$ cat config.mk
export PLATFORM = ihp-sg13g2
export DESIGN_NAME = pwm_dac_out
export DESIGN_NICKNAME = d
export VERILOG_FILES = /design/src/rtl/pwm_dac_out_pkg.sv /design/src/rtl/pwm_dac_out_prescaler.sv /design/src/rtl/pwm_dac_out.sv
export SDC_FILE = /design/constraint.sdc
export NUM_CORES = 1
export LEC_CHECK = 0
export BUFFER_PORTS_ARGS = -buffer_cell sg13g2_buf_2
export CORE_UTILIZATION = 60
export DETAILED_ROUTE_END_ITERATION = 7
export PLACE_DENSITY = 0.9
export SLEW_MARGIN = 30
export SYNTH_ARGS = -nofsm -noshare
export SYNTH_HDL_FRONTEND = slang
export SYNTH_SLANG_ARGS = --single-unit
$ cat constraint.sdc
create_clock -name clk -period 3.1 [get_ports clk]
set_input_delay 0.155 -clock clk [delete_from_list [all_inputs] [get_ports clk]]
set_output_delay 0.155 -clock clk [all_outputs]
set_load 0.01 [all_outputs]
$ cat src/rtl/pwm_dac_out_pkg.sv
// Shared constants and helpers for the PWM DAC output stage.
package pwm_dac_out_pkg;

  localparam int AMP_SHIFT_W = 2;

  // Largest counter value; one PWM period spans pwm_max+1 ticks.
  function automatic int pwm_max(input int width);
    return (1 << width) - 2;
  endfunction

endpackage

$ cat src/rtl/pwm_dac_out_prescaler.sv
// Clock divider for the PWM counter: emits a one-clk tick every PRESCALE enabled clks.
module pwm_prescaler #(
  parameter int PRESCALE = 1
) (
  input  logic clk,
  input  logic rst,
  input  logic en_i,
  output logic tick_o
);

  localparam int DIV_W = (PRESCALE > 1) ? $clog2(PRESCALE) : 1;
  localparam logic [DIV_W-1:0] DIV_LAST = DIV_W'(PRESCALE - 1);

  logic [DIV_W-1:0] div_q, div_d;

  assign tick_o = en_i && (div_q == DIV_LAST);

  // div freezes while disabled so a paused period resumes mid-tick.
  always_comb begin
    div_d = div_q;
    if (tick_o) begin
      div_d = '0;
    end else if (en_i) begin
      div_d = div_q + DIV_W'(1);
    end
  end

  always_ff @(posedge clk or posedge rst) begin
    if (rst) begin
      div_q <= '0;
    end else begin
      div_q <= div_d;
    end
  end

endmodule

$ cat src/rtl/pwm_dac_out.sv
// PWM DAC output stage: double-buffered sample, one sample per PWM period,
// power-of-two attenuation and sticky underrun detection.
module pwm_dac_out
  import pwm_dac_out_pkg::*;
#(
  parameter int WIDTH    = 8,
  parameter int PRESCALE = 1
) (
  input  logic                   clk,
  input  logic                   rst,
  input  logic [WIDTH-1:0]       sample,
  input  logic                   sample_valid,
  output logic                   sample_ready,
  input  logic [AMP_SHIFT_W-1:0] amp_shift,
  input  logic                   enable,
  input  logic                   clr_underrun,
  output logic                   pwm_out,
  output logic                   period_start,
  output logic                   underrun
);

  localparam logic [WIDTH-1:0] MAX = WIDTH'(pwm_max(WIDTH));

  logic             tick;
  logic             boundary;
  logic             accept;
  logic [WIDTH-1:0] cnt_q, cnt_d;
  logic [WIDTH-1:0] pend_q, pend_d;
  logic [WIDTH-1:0] active_q, active_d;
  logic             pend_full_q, pend_full_d;
  logic             pwm_q, pwm_d;
  logic             ps_q, ps_d;
  logic             und_q, und_d;

  pwm_prescaler #(.PRESCALE(PRESCALE)) u_prescaler (
    .clk    (clk),
    .rst    (rst),
    .en_i   (enable),
    .tick_o (tick)
  );

  assign sample_ready = !pend_full_q;
  assign accept       = sample_valid && !pend_full_q;
  assign boundary     = tick && (cnt_q == MAX);

  always_comb begin
    cnt_d       = cnt_q;
    pend_d      = pend_q;
    pend_full_d = pend_full_q;
    active_d    = active_q;
    if (tick) begin
      cnt_d = boundary ? '0 : cnt_q + WIDTH'(1);
    end
    // An accept can only coincide with a boundary when pend is empty, so
    // the two never fight over pend_full.
    if (accept) begin
      pend_d      = sample;
      pend_full_d = 1'b1;
    end
    if (boundary && pend_full_q) begin
      active_d    = pend_q >> amp_shift;
      pend_full_d = 1'b0;
    end
    pwm_d = enable && (active_q > cnt_q);
    ps_d  = boundary;
    if (boundary && !pend_full_q) begin
      und_d = 1'b1;
    end else if (clr_underrun) begin
      und_d = 1'b0;
    end else begin
      und_d = und_q;
    end
  end

  always_ff @(posedge clk or posedge rst) begin
    if (rst) begin
      cnt_q       <= '0;
      pend_q      <= '0;
      pend_full_q <= 1'b0;
      active_q    <= '0;
      pwm_q       <= 1'b0;
      ps_q        <= 1'b0;
      und_q       <= 1'b0;
    end else begin
      cnt_q       <= cnt_d;
      pend_q      <= pend_d;
      pend_full_q <= pend_full_d;
      active_q    <= active_d;
      pwm_q       <= pwm_d;
      ps_q        <= ps_d;
      und_q       <= und_d;
    end
  end

  assign pwm_out      = pwm_q;
  assign period_start = ps_q;
  assign underrun     = und_q;

endmodule

==> impl_metrics.ini <==
[status]
status = finished clean

[setup_path]
start_kind = register
critPathLaunch = cnt_q[4]
r2r_setup_slack_ps = 1670
cp_max_fo = 7
worst-endpoint-required_ps = 3210
criticalPathCategory = reg2reg
end_kind = register
worst_ep_arrival_time_ps = 1540
critPathCapture = active_q[3]
worst_r2r_path_depth = 5
rr_startpoint = cnt_q[4]
r2r-end = active_q[3]

[power]
p_leak_uw = 0.09827
pwr-share-seq = 0.700
power.share.clock = 0.167
p_comb_frac = 0.132
p_int_uw = 679.3
cellPowerDensity_mw_per_mm2 = 279.0
swShare = 0.2011
peakVddDrop_mv = 1.437
total_power_uw = 850.4
p_switching_uw = 171.0

[logic_synthesis]
ys_types = 29
synthTopCellsByArea = dfrbpq_1 51%, mux2_1 13%, xnor2_1 4.2%
synthTopCellsByCount = 29 x dfrbpq_1, 20 x mux2_1, 10 x nor2_1, 10 x nor2b_1
synth_cells = 151
synth_area_leader_cell = dfrbpq_1
synthMuxAreaShare = 0.1311
synth_compound_area_frac = 0.07339
ys_seq_area_frac = 0.5131
synth_xor_area_frac = 0.06291
syn_nets = 166
syn-cell-area_sq_mm = 0.002769
avgSynthCellArea_sq_um = 18.34
yosys.area_share.simple = 0.1841
synth_comb_area_leader = simple AND/OR/NAND/NOR gates
synthFlopType = dfrbpq_1
synth_most_common_cell = dfrbpq_1
yosysTopAreaCellShare = 0.5131
synth_seq_cells = 29
ys_warn_count = 1

[hold_path]
min_path_type = in2reg

[placed_design]
gp_congestion = 0.4778
hpwl_microns = 3383
port-buffer-count = 18
dp_cells = 173

[cells_and_area]
num_antenna_cells = 0
fillCellCount = 188
layout.nets = 199
fin_util = 0.7059
drive_gt1_frac = 0.1622
areaGrowthSynthToFinish_pct = 10.09
layout.cells.non_filler = 185

[floorplanning]
die_area_sq_mm = 0.01059
tap_cells = 0
ios = 19
coreArea_sq_mm = 0.004318
die_h_microns = 102.9
initial_utilization = 0.6412
rows = 17
die_w_microns = 102.9

[timing]
drv_slew = 0
rsz0062_at_grt = no
period_share = 0.4617
drv_fanout = 0
min_period_ps = 1431
setup_viol = 0
worstMarginPinSlew_ps = 355.3
hold_viol = 0
worst_clock_skew_ps = 6.921
slew_headroom = 0.8583
fin_tns_setup_ps = 0
fmax_mhz = 698.6

[clock_tree]
cts_setup_buffers = 0
htreeDepth = 3
cts_hold_buf = 0
cts.sinks = 29
tritoncts = done
numCtsBuffers = 9
clkTransAtPathRegs_ps = 50
clk-insertion-delay-late_ps = 220
clk_path_buf_depth = 2
ctsResizeCount = 0
cts-root-buf = buf_2

[global_routing]
overflow = 0
grt_pass1_wl_microns = 7200
grt_pass1_vias = 1196
grtUsageTotal = 0.06196
grt_max_degree = 9
antenna_found_initial = 0

[routing]
drtAntennaViolNets = 0
first_pass_iters = 4
vias = 1168
drtIter0Drc = 113
viasPerCell = 6.314
drc = 0
drt_wl_total_microns = 4232
routedWlPerCell_microns = 22.88

[run]
max_cap_violations = 0
-- layout by cell type, fill, tap and decap left out --
cell type,instances
or3_1,1
and4_1,1
xor2_1,4
and2_1,1
nor2b_1,10
nand3b_1,2
buf_2,27
a221oi_1,1
o21ai_1,9
nand3_1,3
a21o_1,2
a21oi_1,9
buf_1,10
or4_1,1
and3_1,1
nor2b_2,1
and2_2,1
nor4_1,2
nand4_1,2
inv_1,11
dfrbpq_1,29
nand2b_1,8
nor3_1,1
nor3_2,1
nor2_1,10
xnor2_1,8
nand2_1,9
mux2_1,20
-- state kept, by name, summed over array words and instances (netlist names) --
| register | flops |
|---|---|
| u_prescaler.div_q | 1 |
| period_start | 1 |
| cnt_q | 8 |
| active_q | 8 |
| pend_q | 8 |
| underrun | 1 |
| pend_full_q | 1 |
| pwm_out | 1 |
-- layer usage --
metal	routed length, microns	up-vias	track usage
Metal1	-	599	-
Metal2	2311	530	0.1720
Metal3	1732	36	0.08731
Metal4	168	3	0
Metal5	19	-	0
-- cells by family (layout without fill, tap and decap cells) --
logic type,count (synthesis),in the layout
muxes,20,20
AOI/OAI and AO/OA,21,21
DFF,29,29
buffers and inverters,14,48
and+or+nand+nor,55,55
xor gates and xnor gates,12,12
-- power by group through the flow --
| stage | Combinational (uW) | Clock (uW) | Sequential (uW) |
|---|---|---|---|
| 2_1_floorplan | 89.2 | 0 | 590 |
| 3_3_place_gp | 105 | 0 | 597 |
| 3_5_place_dp | 112 | 0 | 601 |
| 4_1_cts | 113 | 144 | 594 |
| 5_1_grt | 125 | 160 | 600 |
| 6_report | 113 | 142 | 596 |
-- critical path: stages (launching register included) --
cell	delay, ps
dfrbpq_1	260
nand3_1	160
nor3_2	140
nand4_1	350
buf_1	230
mux2_1	170
-- worst min-delay path by stage --
stage / start / end / slack, ps / cells after the start
detailed placement: u_prescaler.div_q / u_prescaler.div_q / 280 / 1
CTS: enable / u_prescaler.div_q / 50 / 2
global placement: u_prescaler.div_q / u_prescaler.div_q / 270 / 1
floorplan: enable / u_prescaler.div_q / 210 / 1
finish: enable / u_prescaler.div_q / 60 / 2
global route: enable / u_prescaler.div_q / 40 / 2
-- per-stage QoR --
step                      setup slack (ps)  hold WS [ps]  cell area (sq um)
after floorplan                       2113         207.8               2769
after global placement                1857         274.2               2950
after detailed placement              1739         278.8               2950
after CTS                             1711         54.61               3048
after global routing                  1582         39.29               3048
final                                 1669         63.26               3048
-- cell type report --
cell class	count	area [sq um]	share of cell area
clock buffers	9	81.65	0.02679
clock inverters	3	16.33	0.005357
inverters	8	43.55	0.01429
multi-input cells	108	1250	0.4101
flip-flops and latches	29	1421	0.4661
repair buffers	28	235.9	0.07738
Power figures use the tool's default switching activity.
